--- src/rtl/key_conditioner.sv ---
// key_conditioner: turns raw front-panel push-buttons into clean per-key
// events. Each key is handled independently by the same chain of stages:
// polarity normalisation, a 2-flop synchroniser, a debouncer and an event
// FSM that produces press, release, long-press and auto-repeat pulses.
// Every output comes straight from a flop, so downstream logic never sees
// combinational glitches.
module key_conditioner #(
    parameter int                  NUM_KEYS    = 3,
    parameter logic [NUM_KEYS-1:0] INVERT_MASK = 3'b100,
    parameter int                  DEBOUNCE_MS = 20,
    parameter int                  LONG_MS     = 800,
    parameter int                  REPEAT_MS   = 200
) (
    input  logic                clk_1khz,
    input  logic                switch_clr,
    input  logic [NUM_KEYS-1:0] key_raw,
    output logic [NUM_KEYS-1:0] key_level,
    output logic [NUM_KEYS-1:0] key_press,
    output logic [NUM_KEYS-1:0] key_release,
    output logic [NUM_KEYS-1:0] key_long,
    output logic [NUM_KEYS-1:0] key_step
);

    // Counter widths. The debounce counter must hold DEBOUNCE_MS, the hold
    // counter LONG_MS-1 and the repeat counter REPEAT_MS-1. The repeat width
    // is sized from REPEAT_MS+1 so that REPEAT_MS = 1 still gets one bit.
    localparam int DB_W = $clog2(DEBOUNCE_MS + 1);
    localparam int HC_W = $clog2(LONG_MS);
    localparam int RC_W = $clog2(REPEAT_MS + 1);

    // Terminal counts. Reaching one of these triggers the action on the
    // following edge.
    localparam logic [DB_W-1:0] DB_LAST = DB_W'(DEBOUNCE_MS - 1);
    localparam logic [HC_W-1:0] HC_LAST = HC_W'(LONG_MS - 1);
    localparam logic [RC_W-1:0] RC_LAST = RC_W'(REPEAT_MS - 1);

    // Per-key event states. LONG is only left by a release.
    typedef enum logic [1:0] {
        ST_IDLE = 2'd0,
        ST_HELD = 2'd1,
        ST_LONG = 2'd2
    } key_state_t;

    genvar gi;
    generate
        for (gi = 0; gi < NUM_KEYS; gi++) begin : g_key
            // Synchroniser and debouncer state.
            logic            w_norm;
            logic            r_sync1;
            logic            r_sync2;
            logic            r_level;
            logic [DB_W-1:0] r_db;
            logic            w_differs;
            logic            w_rise;
            logic            w_fall;

            // Event FSM state, counters and registered pulses.
            key_state_t      r_state;
            key_state_t      w_state_next;
            logic [HC_W-1:0] r_hc;
            logic [HC_W-1:0] w_hc_next;
            logic [RC_W-1:0] r_rc;
            logic [RC_W-1:0] w_rc_next;
            logic            w_press_next;
            logic            w_release_next;
            logic            w_long_next;
            logic            w_step_next;
            logic            r_press;
            logic            r_release;
            logic            r_long;
            logic            r_step;

            // After normalisation, 1 always means pressed. The synchroniser
            // therefore resets to 0, which is the released level.
            assign w_norm = key_raw[gi] ^ INVERT_MASK[gi];

            // Two-flop synchroniser for the asynchronous button level.
            always_ff @(posedge clk_1khz or negedge switch_clr) begin
                if (!switch_clr) begin
                    r_sync1 <= 1'b0;
                    r_sync2 <= 1'b0;
                end else begin
                    r_sync1 <= w_norm;
                    r_sync2 <= r_sync1;
                end
            end

            // The level flips on the edge where the counter sits at its
            // terminal count and the input still disagrees. These strobes are
            // high in the cycle before key_level changes, so the event FSM can
            // register its pulses on the same edge as the level.
            assign w_differs = (r_sync2 != r_level);
            assign w_rise    = w_differs && (r_db == DB_LAST) && !r_level;
            assign w_fall    = w_differs && (r_db == DB_LAST) &&  r_level;

            // Debouncer: the level follows the synced input only after the
            // input has disagreed with it for DEBOUNCE_MS consecutive cycles.
            // Any agreement restarts the count.
            always_ff @(posedge clk_1khz or negedge switch_clr) begin
                if (!switch_clr) begin
                    r_level <= 1'b0;
                    r_db    <= '0;
                end else if (!w_differs) begin
                    r_db <= '0;
                end else if (r_db == DB_LAST) begin
                    r_level <= ~r_level;
                    r_db    <= '0;
                end else begin
                    r_db <= r_db + DB_W'(1);
                end
            end

            // Next-state logic for the event FSM. A release overrides
            // everything else, so a long or step threshold that lands on the
            // release edge is dropped.
            always_comb begin
                w_state_next   = r_state;
                w_hc_next      = r_hc;
                w_rc_next      = r_rc;
                w_press_next   = 1'b0;
                w_release_next = 1'b0;
                w_long_next    = 1'b0;
                w_step_next    = 1'b0;

                if (w_fall) begin
                    w_state_next   = ST_IDLE;
                    w_hc_next      = '0;
                    w_rc_next      = '0;
                    w_release_next = 1'b1;
                end else begin
                    case (r_state)
                        ST_IDLE: begin
                            if (w_rise) begin
                                w_state_next = ST_HELD;
                                w_hc_next    = '0;
                                w_press_next = 1'b1;
                                w_step_next  = 1'b1;
                            end
                        end
                        ST_HELD: begin
                            if (r_hc == HC_LAST) begin
                                w_state_next = ST_LONG;
                                w_rc_next    = '0;
                                w_long_next  = 1'b1;
                                w_step_next  = 1'b1;
                            end else begin
                                w_hc_next = r_hc + HC_W'(1);
                            end
                        end
                        ST_LONG: begin
                            if (r_rc == RC_LAST) begin
                                w_rc_next   = '0;
                                w_step_next = 1'b1;
                            end else begin
                                w_rc_next = r_rc + RC_W'(1);
                            end
                        end
                        default: begin
                            w_state_next = ST_IDLE;
                            w_hc_next    = '0;
                            w_rc_next    = '0;
                        end
                    endcase
                end
            end

            // Register the FSM state, its counters and the output pulses.
            always_ff @(posedge clk_1khz or negedge switch_clr) begin
                if (!switch_clr) begin
                    r_state   <= ST_IDLE;
                    r_hc      <= '0;
                    r_rc      <= '0;
                    r_press   <= 1'b0;
                    r_release <= 1'b0;
                    r_long    <= 1'b0;
                    r_step    <= 1'b0;
                end else begin
                    r_state   <= w_state_next;
                    r_hc      <= w_hc_next;
                    r_rc      <= w_rc_next;
                    r_press   <= w_press_next;
                    r_release <= w_release_next;
                    r_long    <= w_long_next;
                    r_step    <= w_step_next;
                end
            end

            assign key_level[gi]   = r_level;
            assign key_press[gi]   = r_press;
            assign key_release[gi] = r_release;
            assign key_long[gi]    = r_long;
            assign key_step[gi]    = r_step;
        end
    endgenerate

endmodule

--- config.mk ---
export PLATFORM = asap7
export DESIGN_NAME = key_conditioner
export DESIGN_NICKNAME = d
export VERILOG_FILES = /design/src/rtl/key_conditioner.sv
export SDC_FILE = /design/constraint.sdc
export NUM_CORES = 1
export LEC_CHECK = 0
export ABC_AREA = 1
export BUFFER_PORTS_ARGS = -buffer_cell BUFx4_ASAP7_75t_R
export CORE_ASPECT_RATIO = 1.5
export CORE_MARGIN = 1.2
export CORE_UTILIZATION = 62
export CORNER = TC
export DETAILED_ROUTE_END_ITERATION = 7
export PLACE_DENSITY = 0.82
export SKIP_LAST_GASP = 1
export SLEW_MARGIN = 25
export SYNTH_ARGS = -nofsm -noshare
export SYNTH_HDL_FRONTEND = slang
export SYNTH_SLANG_ARGS = --single-unit
--- constraint.sdc ---
# times in ps, capacitances in fF
create_clock -name clk_1khz -period 390 [get_ports clk_1khz]
set_clock_uncertainty 5 [all_clocks]
set_input_delay 58.5 -clock clk_1khz [delete_from_list [all_inputs] [get_ports clk_1khz]]
set_output_delay 58.5 -clock clk_1khz [all_outputs]
set_load 3 [all_outputs]
; Word level (Yosys, flattened, before mapping)
; Cells that the tools add are included.
[totals]
output_inout_bits = 15
wordCells = 178
input_bits = 5
regBits = 96
[op_classes]
n_mux = 72
n_addsub = 9
bitwise_logic = 4
n_eq_ne = 33
reduce_logical = 27
[ops]
columns = cell, count
row1 = $mux 10, 9
row2 = $pmux 10 s3, 3
row3 = $mux 8, 9
row4 = $pmux 8 s3, 3
row5 = $add 10x1->10 const B, 3
row6 = $eq 10x10->1 const B, 3
row7 = $mux 5, 6
row8 = $mux 1, 27
row9 = $ne 3x3->1 const B, 9
row10 = $add 8x1->8 const B, 3
row11 = $eq 8x8->1 const B, 3
row12 = $mux 2, 9
row13 = $pmux 2 s3, 3
row14 = $reduce_and 3->1, 6
row15 = $add 5x1->5 const B, 3
row16 = $eq 5x5->1 const B, 3
row17 = $ne 2x2->1 const B, 6
row18 = $reduce_and 2->1, 6
row19 = $logic_and 1x1->1, 9
row20 = $pmux 1 s3, 3
row21 = $eq 2x1->1 const B, 3
row22 = $eq 2x2->1 const B, 3
row23 = $logic_not 2->1, 3
row24 = $not 1->1, 4
row25 = 2 further kinds, 6

; Depth between registers and ports, before layout
; Gate-level depths: netlist of run 1.
[logic_depth]
ltp_word = 6
ltp_mapped = 10
depth_no_buf = 10

; Worst setup path after synthesis of run 1
; OpenSTA, ideal clock, no wires.
[synth_timing]
path_kind = reg2reg
from = register g_key[2].r_hc[0]
to = register g_key[2].r_hc[8]
stages_incl_launch_ff = 11
period_less_slack_ps = 282.4
required_time_ps = 360.5
n_path_buf = 0
setup_ps = 24.5
setup_slack_ps = 107.6
arrival_time_ps = 252.9
path_cell_list = DFFASRHQNx1 -> NOR2x2 -> NAND2x2 -> INVx3 -> NAND2x2 -> NOR2x2 -> INVx2 -> NOR2x2 -> NOR2x2 -> INVx3 -> OAI21x1
[synth_between]
elab_chain_len = 4
word_cells_on_any_way = 7
classes_between = add/sub: 1 / eq/ne: 2 / mux: 3 / reduce/logical: 1
[synth_rtl]
columns = item, line
row1 = start: declaration, 60  ; logic [HC_W-1:0] r_hc;
row2 = start signal: assignment, 179  ; r_hc <= w_hc_next;
row3 = $add 10x1->10, 147  ; w_hc_next = r_hc + HC_W'(1);
row4 = $mux 10, 141  ; if (r_hc == HC_LAST) begin
row5 = $pmux 10 s3, 131  ; case (r_state)
row6 = $mux 10, 125  ; if (w_fall) begin
; Several ways; a longest one is shown, not always the timed one. The select of a mux whose other input is x is not followed.
; A chain may end at the register's enable or synchronous reset.

; Final worst setup path of run 1
[layout_timing]
from = register g_key[1].r_db[3]
to = register g_key[1].r_hc[9]
[layout_between]
elab_chain_len = 5
word_cells_on_any_way = 9
classes_between = eq/ne: 4 / mux: 1 / reduce/logical: 4
[layout_rtl]
columns = item, line
row1 = start: declaration, 52  ; logic [DB_W-1:0] r_db;
row2 = start signal: assignment, 109  ; r_db <= r_db + DB_W'(1);
row3 = $eq 5x5->1 *, "93, 94"
row4 = $logic_and 1x1->1 *, "93, 94"
row5 = "$logic_and 1x1->1, on equally long branches", "94, 93"
row6 = $ne 3x3->1 (no line) / $ne 2x2->1 (equally long branches), --
row7 = $reduce_and 3->1 (no line), --
row8 = end signal: assignment, 179
row9 = end: declaration, 60
; Mark *: on every way between the ends. The rest lies on a longest branch, timed or not.

==> run_results.csv, run 1 <==
group,metric,value,unit
pwr,total_leakage_power,69.6,nW
synthesis,yosysUniqueCellTypes,29,
setup_path,critPathRequiredTime,431,ps
sta,min_period,311,ps
cells_and_area,final_cell_mix,"DFFASRHQNx1, TIEHIx1, INVx1",
synthesis,syn_inst,586,
synthesis,yosysTopAreaCell,"DFFASRHQNx1",
floorplanning,rows,51,
setup_path,crit_path_start_kind,"flop",
floorplanning,die_h,16.5,um
synthesis,ys_ff_latch,96,
place,place.gp.congestion,0.550,
synthesis,synthTopCellsByArea,"DFFASRHQNx1, OAI21x1, NAND2x1, NOR2x1, INVx1",
sta,tightest_slew,125,ps
clocking,clkLatencyLatePin,67,ps
cells_and_area,drive_gt1_frac,0.225,
sta,final.period_utilization,0.798,
floorplanning,dieArea,195,um2
cells_and_area,stdcell_area,92.7,um2
grt,grt_pass1_vias,4921,
routing,avgViaCountPerCell,6.03,
clocking,cts_made_buffers,9,
setup_path,crit_arrival,353,ps
sta,slew_headroom,0.609,
synthesis,yosysSeqAreaShare,0.443,
clocking,post-cts-setup-buffer-count,0,
pwr,power_density,3810,nW/um2
grt,grt_pass1_wl,2.06,mm
clocking,post_cts_resized,0,
place,pre_cts_slack,79.8,ps
floorplanning,die_w,11.8,um
pwr,ir_worst_vdd,1580,uV
clocking,h-tree-depth,3,
setup_path,rr_startpoint,"g_key[1].r_db[3]",
synthesis,synth_area,82.2,um2
setup_path,critPathMaxFanout,11,
place,place_hpwl,894,um
clocking,clock_sinks,96,
floorplanning,start_util,0.639,
sta,rsz0062_at_grt,"false",
grt,grt_use_total,0.0786,
setup_path,end_kind,"flop",
place,dpl-instance-area,90.0,um2
cells_and_area,area_growth_syn_to_layout,12.8,%
cells_and_area,nets,706,
clocking,ctsHoldBuffers,3,
routing,first_iter_violations,106,
sta,setup_violations,0,
routing,wl,1.16,mm
clocking,cts-root-buf,"BUFx4",
routing,ant_nets,0,
place,port_buffers,19,
clocking,clockBufferDepth,2,
synthesis,postSynthAreaPerCell,0.140,um2
synthesis,ys_warn_count,1,
cells_and_area,n_fill_cell,689,
run_status,status,"finished clean",
setup_path,crit_type,"reg -> reg",
clocking,clk_pin_slew,31,ps
sta,final_max_slew_viol_count,0,
sta,finalHoldViolCount,0,
floorplanning,core,129,um2
sta,finalSetupTns,0,ps
floorplanning,io_pins,20,
worst_hold_path,hold_class,"in -> async",
cells_and_area,multi_input_area,39.3,um2
routing,drc,0,
routing,wl_per_cell,1.43,um
pwr,power,0.353,mW
cells_and_area,insertedDiodeCount,0,
sta,setup_ws,78.6,ps
sta,max_freq,3.21,GHz
grt,overflow,0,
synthesis,yosysTopAreaCellShare,0.443,
routing,vias,4872,
routing,firstDrtPassIters,2,
grt,grt_max_degree,97,
job,cap_violations,0,
cells_and_area,seq_area,36.4,um2
setup_path,crit_start,"g_key[1].r_db[3]",
clocking,cts_tree,"done",
==> registers in the layout (all words and copies together), names as in the netlist, 6 cells and up <==
signal / cells
g_key.r_rc: 24
g_key.r_state: 6
g_key.r_hc: 30
g_key.r_db: 15
==> stage by stage <==
stage | util | std cells | hold WS [ps]
6_report | 0.721 | 808 | 3.91
5_1_grt | 0.721 | 808 | 0.801
4_1_cts | 0.714 | 804 | 5.39
3_5_place_dp | 0.699 | 785 | 43.6
3_3_place_gp | 0.699 | 785 | 42.0
2_1_floorplan | - | 681 | 32.3
==> power by group <==
group | total, mW | internal (mW) | switching [mW] | leakage (nW)
logic | 0.0243 | 0.00728 | 0.0170 | 53.8
registers | 0.169 | 0.166 | 0.00286 | 13.8
clock network | 0.160 | 0.0582 | 0.102 | 1.93
==> per-layer routing <==
metal / wire length, um / global-route usage / vias up
M1: - / - / 1954
M2: 409 / 0.155 / 2774
M3: 674 / 0.185 / 127
M4: 54 / 0.0209 / 17
M5: 19 / 0.0175 / 0
M6: 0 / 0 / 0
M7: 0 / 0 / -
==> synthesized netlist by cell type (all sizes together) <==
cell type and instances:
OA211 2, OR3 1, OAI22 6, OA21 15, AO21 13, NOR2 59, INV 109, AO31 1
DFFASRHQN 96, TIEHI 1, XNOR2 4, BUF 18, XOR2 25, AND2 31, OAI21 70, AOI21 14
NAND2 75, NAND3 8, AND4 11, AND3 25, NOR3 2
==> critical path, stage by stage (launching register included) <==
cell and delay (ps):
DFFASRHQNx1 70, INVx2 19, NOR2x1 21, NAND3x2 30, OAI21x1 30, INVx1 69, OAI21x1 28, OAI21x1 18
==> cell type report <==
type	instances	area share
Tie cell	96	0.0453
Tap cell	102	0.0321
Multi-Input combinational cell	362	0.424
Timing Repair Buffer	27	0.0340
Clock inverter	6	0.00566
Inverter	109	0.0546
Clock buffer	10	0.0118
Sequential cell	96	0.393
==> kinds of logic after synthesis <==
group,synth area share
flip-flops,0.443
other,0.000532
XOR/XNOR,0.0566
AO/OA/AOI/OAI,0.168
AND/OR/NAND/NOR,0.254
buffers and inverters,0.0786
==> worst paths after layout <==
path	end	slack [ps]	depth (start not counted)
worst max register to register	g_key[1].r_hc[9]	79	7
worst max-delay path	g_key[1].r_hc[9]	79	7
min in group clk_1khz	g_key[1].r_sync1	7	2
max in group asynchronous	g_key[0].r_level	300	3
worst min-delay path	g_key[2].r_db[3]	4	2
worst min register to register	g_key[2].r_sync2	40	1
(Power assumes the default switching activity.)
==> inputs of run 2 (changes only) <==
Settings changed: CORE_UTILIZATION 62 to 56, PLACE_DENSITY 0.82 to 0.78.
Clock period 390 ps to 280 ps, I/O delays scaled along.
==> run 2 against run 1 <==
The run now ends with negative hold slack unresolved; flip-flop and latch count stayed put; via count is 6.7% higher; first-iteration DRC count is 11% higher; critical path depth stayed put; worst setup slack worse by 73 ps; maximum frequency is 14% higher; sequential power is 39% higher; die area is 8.8% higher; final cell count is 9.3% higher; clock power is 46% higher; global-route usage is 0.48 points lower; routed wire length is 8.0% higher; critical path type unchanged; largest cell class unchanged.
==> run_results.csv, run 2 (synthesized netlist as in run 1, its figures left out) <==
group,metric,value,unit
pwr,intPower,0.329,mW
place,place.gp.congestion,0.557,
clocking,clockBufferDepth,2,
setup_path,r2r_slack,6,ps
cells_and_area,top_regs,"g_key.r_hc (30), g_key.r_rc (24), g_key.r_db (15)",
place,port_buffers,19,
routing,ant_nets,0,
cells_and_area,area_growth_syn_to_layout,20.0,%
sta,min_period,274,ps
sta,tightest_slew,155,ps
cells_and_area,largest_reg_flops,30,
cells_and_area,multi_input_area,39.5,um2
cells_and_area,seq_area,36.4,um2
cells_and_area,n_fill_cell,770,
floorplanning,die_w,12.3,um
sta,slew_headroom,0.516,
setup_path,crit_type,"reg -> reg",
sta,whs,-0.835,ps
run_status,status,"finished, violations left",
pwr,ir_worst_vdd,2740,uV
place,placed_cells,840,
setup_path,critPathMaxFanout,7,
setup_path,critPathRequiredTime,325,ps
routing,vias,5200,
sta,setup_ws,5.92,ps
routing,drc,0,
job,cap_violations,0,
cells_and_area,top_register,"g_key.r_hc",
pwr,seqPwrFrac,0.468,
floorplanning,rows,54,
sta,finalHoldViolCount,1,
sta,final_max_slew_viol_count,0,
grt,overflow,0,
cells_and_area,final_cell_mix,"DFFASRHQNx1, TIEHIx1, INVx1",
routing,avgViaCountPerCell,5.89,
routing,wl,1.25,mm
grt,grt_pass1_wl,2.15,mm
clocking,clock_sinks,96,
routing,firstDrtPassIters,4,
cells_and_area,fin_cells,883,
grt,grt_max_degree,85,
routing,first_iter_violations,118,
setup_path,worst_r2r_endpoint,"g_key[1].r_rc[2]",
floorplanning,die_h,17.2,um
worst_hold_path,hold_class,"in -> async",
clocking,cts_made_buffers,9,
floorplanning,start_util,0.574,
clocking,cts_tree,"done",
routing,wl_m4,53,um
pwr,total_leakage_power,82.9,nW
pwr,power_density,5090,nW/um2
sta,final.period_utilization,0.979,
floorplanning,core,143,um2
setup_path,crit_arrival,319,ps
pwr,power_switching,0.174,mW
routing,m3_wirelength,752,um
routing,wl_per_cell,1.42,um
clocking,cts-root-buf,"BUFx4",
setup_path,crit_path_start_kind,"flop",
clocking,clkLatencyLatePin,67,ps
place,pre_cts_slack,-4.66,ps
cells_and_area,drive_gt1_frac,0.294,
run_status,violations,"negative hold slack",
floorplanning,dieArea,212,um2
routing,wl_m2,420,um
sta,max_freq,3.65,GHz
pwr,power.share.switching,0.346,
cells_and_area,nets,775,
grt,grt_pass1_vias,5138,
setup_path,rr_startpoint,"g_key[1].r_db[3]",
pwr,pwr-share-comb,0.068,
pwr,power,0.502,mW
floorplanning,io_pins,20,
setup_path,r2r_cells,7,
sta,setup_violations,0,
cells_and_area,insertedDiodeCount,0,
clocking,clk_pin_slew,31,ps
pwr,clkPwrFrac,0.464,
setup_path,end_kind,"flop",
clocking,h-tree-depth,3,
grt,grt_use_total,0.0738,
place,place_hpwl,948,um
sta,rsz0062_at_grt,"true",
[run 2: cell types whose count changed in the layout (fill, tap and decap cells not counted), sizes merged]
| cell | change |
|---|---|
| BUF | +69 |
| NAND2 | +1 |
| INV | -1 |
[run 2: cell type report]
| type | instances | share of cell area |
|---|---|---|
| clock buffer | 11 | 0.0121 |
| clock inverter | 5 | 0.00488 |
| inverter | 109 | 0.0513 |
| multi-input combinational | 363 | 0.400 |
| sequential | 96 | 0.369 |
| tap | 108 | 0.0319 |
| tie | 96 | 0.0426 |
| timing repair buffer | 95 | 0.0882 |
[run 2: timing repair]
item / CTS / global route
setup buffers: 1 / 17
setup endpoints to repair: 3 / 28
pin swaps: 1 / 11
hold buffers: 8 / 0
endpoints found under the hold margin: 15 / 0
gates resized for setup: 0 / 1
cloned: 0 / 1
[run 2: per-layer routing]
| layer | vias to the layer above | GRT usage | share of wire |
|---|---|---|---|
| M7 | - | 0 | 0 |
| M6 | 0 | 0 | 0 |
| M5 | 0 | 0.0175 | 0.018 |
| M4 | 29 | 0.0134 | 0.042 |
| M3 | 152 | 0.179 | 0.60 |
| M2 | 2926 | 0.142 | 0.34 |
| M1 | 2093 | - | - |
[run 2: stage by stage]
| stage | utilization | cell area, um2 | setup TNS [ps] |
|---|---|---|---|
| after floorplan | - | 86.4 | -2.20 |
| after global placement | 0.660 | 94.6 | 0 |
| after detailed placement | 0.660 | 94.6 | -6.07 |
| after CTS | 0.677 | 96.9 | -0.878 |
| after global routing | 0.688 | 98.6 | -10.3 |
| final | 0.688 | 98.6 | 0 |
[run 2: how the worst max path moves through the flow]
stage / from / to / slack, ps / cells after the start
finish: g_key[1].r_db[3] / g_key[1].r_rc[2] / 6 / 7
global route: g_key[1].r_db[3] / g_key[1].r_rc[2] / -6 / 7
CTS: g_key[0].r_db[0] / g_key[0].r_hc[1] / -0.9 / 8
detailed placement: g_key[0].r_db[1] / g_key[0].r_hc[1] / -5 / 8
global placement: g_key[0].r_db[1] / g_key[0].r_hc[1] / 0.2 / 8
floorplan: g_key[2].r_hc[0] / g_key[2].r_hc[8] / -1 / 10
[run 2: power by group through the flow]
stage / Combinational, mW / Sequential (mW) / Clock (mW)
2_1_floorplan: 0.0188 / 0.243 / 0
3_3_place_gp: 0.0310 / 0.243 / 0
6_report: 0.0340 / 0.235 / 0.233
5_1_grt: 0.0368 / 0.235 / 0.245
3_5_place_dp: 0.0314 / 0.244 / 0
4_1_cts: 0.0333 / 0.235 / 0.235
[run 2: worst max-delay path, cell delays in order (launching register included)]
cell and delay (ps):
DFFASRHQNx1 69, INVx2 15, NOR2x1 17, NAND3x2 33, OAI21x1 32, INVx1 36, AO21x1 25, OA21x2 22
==> inputs of run 3 (changes only) <==
Settings changed: ABC_AREA 1 to 0, CORE_UTILIZATION 56 to 62, PLACE_DENSITY 0.78 to 0.82.
Clock period 280 ps to 260 ps, I/O delays scaled along.
==> run 3 against run 2 <==
The flow finishes with violations (negative setup slack); worst setup slack lost 52 ps; synthesized area shrank 9.0%; non-clock buffer count up 57; global-route usage is 2.5 points higher; register-to-register slack got worse by 52 ps; sequential power up 8%; combinational power up 52%; final cell count is 1.1% lower; worst hold slack improved by 9.1 ps; critical path type unchanged; critical endpoint is now g_key[1].r_rc[3].
==> run_results.csv, run 3 <==
group,metric,value,unit
run_status,status,"finished, violations left",
run_status,violations,"negative setup slack",
sta,slew_headroom,0.740,
grt,overflow,0,
place,pre_cts_slack,-53.1,ps
cells_and_area,largest_reg_flops,30,
setup_path,worstPathCellList,"OR4x2 > OR5x1 > OA211x2 > AO21x2 > AO21x1 > AO22x2",
cells_and_area,final_common_cell,"BUFx3",
setup_path,cpPeakStageDelay,65,ps
pwr,power_density,5690,nW/um2
setup_path,critPathMaxFanout,5,
grt,grt_use_total,0.0986,
grt,use_m2,0.188,
floorplanning,rows,49,
worst_hold_path,min_path_cells,3,
setup_path,worst_path_max_delay_cell,"DFFASRHQNx1",
grt,grt_max_degree,30,
cells_and_area,nets,775,
synthesis,ys_warn_count,1,
synthesis,synth.most_common_cell,"DFFASRHQNx1",
place,place_hpwl,1.02,mm
floorplanning,start_util,0.635,
grt,use_m3,0.240,
worst_hold_path,min_to,"g_key[1].r_sync1",
sta,min_period,306,ps
setup_path,crit_arrival,366,ps
clocking,clockBufferDepth,2,
floorplanning,die_h,15.9,um
grt,grt_pass1_wl,2.35,mm
floorplanning,die_w,11.4,um
synthesis,synthXorXnorAreaFrac,0.0236,
floorplanning,io_pins,20,
synthesis,yosysUniqueCellTypes,38,
setup_path,r2r_slack,-46,ps
cells_and_area,top_regs,"g_key.r_hc (30), g_key.r_rc (24), g_key.r_db (15)",
setup_path,worst_r2r_endpoint,"g_key[1].r_rc[3]",
sta,finalHoldViolCount,0,
sta,final_max_slew_viol_count,0,
grt,grt_use_m4,0.0156,
sta,finalSetupTns,-1270,ps
setup_path,crit_type,"reg -> reg",
cells_and_area,insertedDiodeCount,0,
routing,first_iter_violations,216,
cells_and_area,drive_gt1_frac,0.383,
synthesis,synthTopCellsByArea,"DFFASRHQNx1, OA21x2, INVx1, AO21x1, AND2x2",
synthesis,synth_ff_type,"DFFASRHQNx1",
synthesis,synth_area,74.8,um2
setup_path,critPathRequiredTime,320,ps
setup_path,crit_path_start_kind,"flop",
routing,ant_nets,0,
clocking,h-tree-depth,3,
synthesis,synth_compound_area_frac,0.191,
routing,vias,5593,
grt,busiest_layer,"M3",
worst_hold_path,hold_class,"in -> reg",
floorplanning,core,118,um2
synthesis,yosysTopAreaCell,"DFFASRHQNx1",
sta,setup_violations,55,
sta,tightest_slew,83.1,ps
pwr,total_leakage_power,90.2,nW
synthesis,ys_ff_latch,96,
cells_and_area,final_cell_mix,"BUFx3, DFFASRHQNx1, TIEHIx1",
cells_and_area,area_growth_syn_to_layout,29.2,%
clocking,clock_sinks,96,
sta,final.period_utilization,1.18,
setup_path,rr_startpoint,"g_key[1].r_hc[0]",
sta,whs,8.29,ps
cells_and_area,top_register,"g_key.r_hc",
clocking,clkLatencyLatePin,66,ps
place,port_buffers,19,
setup_path,critPathTopFamily,"compound AO/OA/AOI/OAI gates",
synthesis,synth_fa_ha_area_frac,0,
clocking,clk_pin_slew,27,ps
setup_path,end_kind,"flop",
routing,drc,0,
sta,rsz0062_at_grt,"true",
pwr,ir_worst_vdd,2580,uV
routing,wl,1.40,mm
synthesis,synthArstFlopShare,1.00,
synthesis,synth_comb_area_leader,"simple AND/OR/NAND/NOR gates",
routing,avgViaCountPerCell,6.41,
routing,firstDrtPassIters,4,
sta,max_freq,3.27,GHz
synthesis,yosysTopAreaCellShare,0.486,
floorplanning,dieArea,180,um2
cells_and_area,n_fill_cell,529,
clocking,cts_tree,"done",
setup_path,crit_buf_inv,0,
sta,setup_ws,-45.6,ps
synthesis,synth-simple-area-share,0.226,
job,cap_violations,0,
synthesis,postSynthAreaPerCell,0.141,um2
synthesis,yosysSeqAreaShare,0.486,
worst_hold_path,min_from,"key_raw[1]",
clocking,cts-root-buf,"BUFx4",
synthesis,syn_inst,532,
place,place.gp.congestion,0.557,
clocking,cts_made_buffers,9,
setup_path,r2r_cells,6,
routing,wl_per_cell,1.61,um
synthesis,synthTopCellsByCount,"DFFASRHQNx1, INVx1, AO21x1",
grt,grt_pass1_vias,5409,
cells_and_area,postLayoutCoreUtil,0.820,
run 3: cell count changes in the layout (fill, tap and decap cells not counted), sizes merged, moves of 24 or more:
cell | before | now
AO21 | 13 | 45
BUF | 106 | 166
NOR2 | 59 | 22
OA21 | 15 | 41
NAND2 | 76 | 24
INV | 114 | 90
OAI21 | 70 | 9
run 3: timing repair:
action                     CTS  global route
hold endpoints to repair    39             0
hold buffers                 9             0
setup buffers               22             8
setup endpoints to repair   53            60
cloned                       0             1
resized for setup            6            11
pin swaps                   41            18
run 3: how the worst max path moves through the flow:
stage	endpoint	startpoint	cells past startpoint	slack [ps]
after floorplan	g_key[1].r_rc[3]	g_key[1].r_hc[0]	6	-64
after detailed placement	g_key[1].r_rc[3]	g_key[1].r_hc[2]	6	-53
after CTS	g_key[1].r_rc[3]	g_key[1].r_hc[0]	6	-44
after global placement	g_key[1].r_rc[3]	g_key[1].r_hc[2]	6	-48
after global routing	g_key[1].r_hc[1]	g_key[1].r_hc[2]	6	-52
final	g_key[1].r_rc[3]	g_key[1].r_hc[0]	6	-46
run 3: layer usage:
layer | vias up | part of all wire | routed length [um]
M1 | 2177 | - | -
M2 | 3117 | 0.31 | 437
M3 | 276 | 0.59 | 834
M4 | 23 | 0.075 | 105
M5 | 0 | 0.017 | 24
M6 | 0 | 0 | 0
M7 | - | 0 | 0
run 3: logic make-up after synthesis:
kind of cell,after synthesis
flops,96
xor+xnor,11
other cells,1
compound gates,133
simple gates,182
buf+inv,109
run 3: per-stage QoR:
stage / area, um2 / std cells / power (mW)
2_1_floorplan: 79.4 / 627 / 0.288
3_3_place_gp: 91.1 / 820 / 0.306
3_5_place_dp: 91.1 / 820 / 0.307
4_1_cts: 95.5 / 865 / 0.548
5_1_grt: 96.7 / 873 / 0.567
6_report: 96.7 / 873 / 0.550
run 3: cell type report:
class	count	area (um2)	share of cell area
inverters	88	3.86	0.0400
clock buffers	14	1.52	0.0157
flip-flops and latches	96	36.4	0.376
repair buffers	152	14.0	0.145
clock inverters	2	0.146	0.00151
well taps	98	2.86	0.0296
multi-input cells	327	33.7	0.348
tie cells	96	4.20	0.0434
run 3: worst register-to-register path, stage delays in order (launching register included):
cell and delay, ps:
DFFASRHQNx1 65, OR4x2 50, OR5x1 53, OA211x2 48, AO21x2 34, AO21x1 25, AO22x2 25
run 3: power breakdown:
| part | internal, mW | leakage [nW] | switching, mW |
|---|---|---|---|
| clock | 0.106 | 1.98 | 0.139 |
| sequential | 0.250 | 13.8 | 0.00310 |
| combinational | 0.0210 | 74.4 | 0.0307 |
| total | 0.377 | 90.2 | 0.173 |
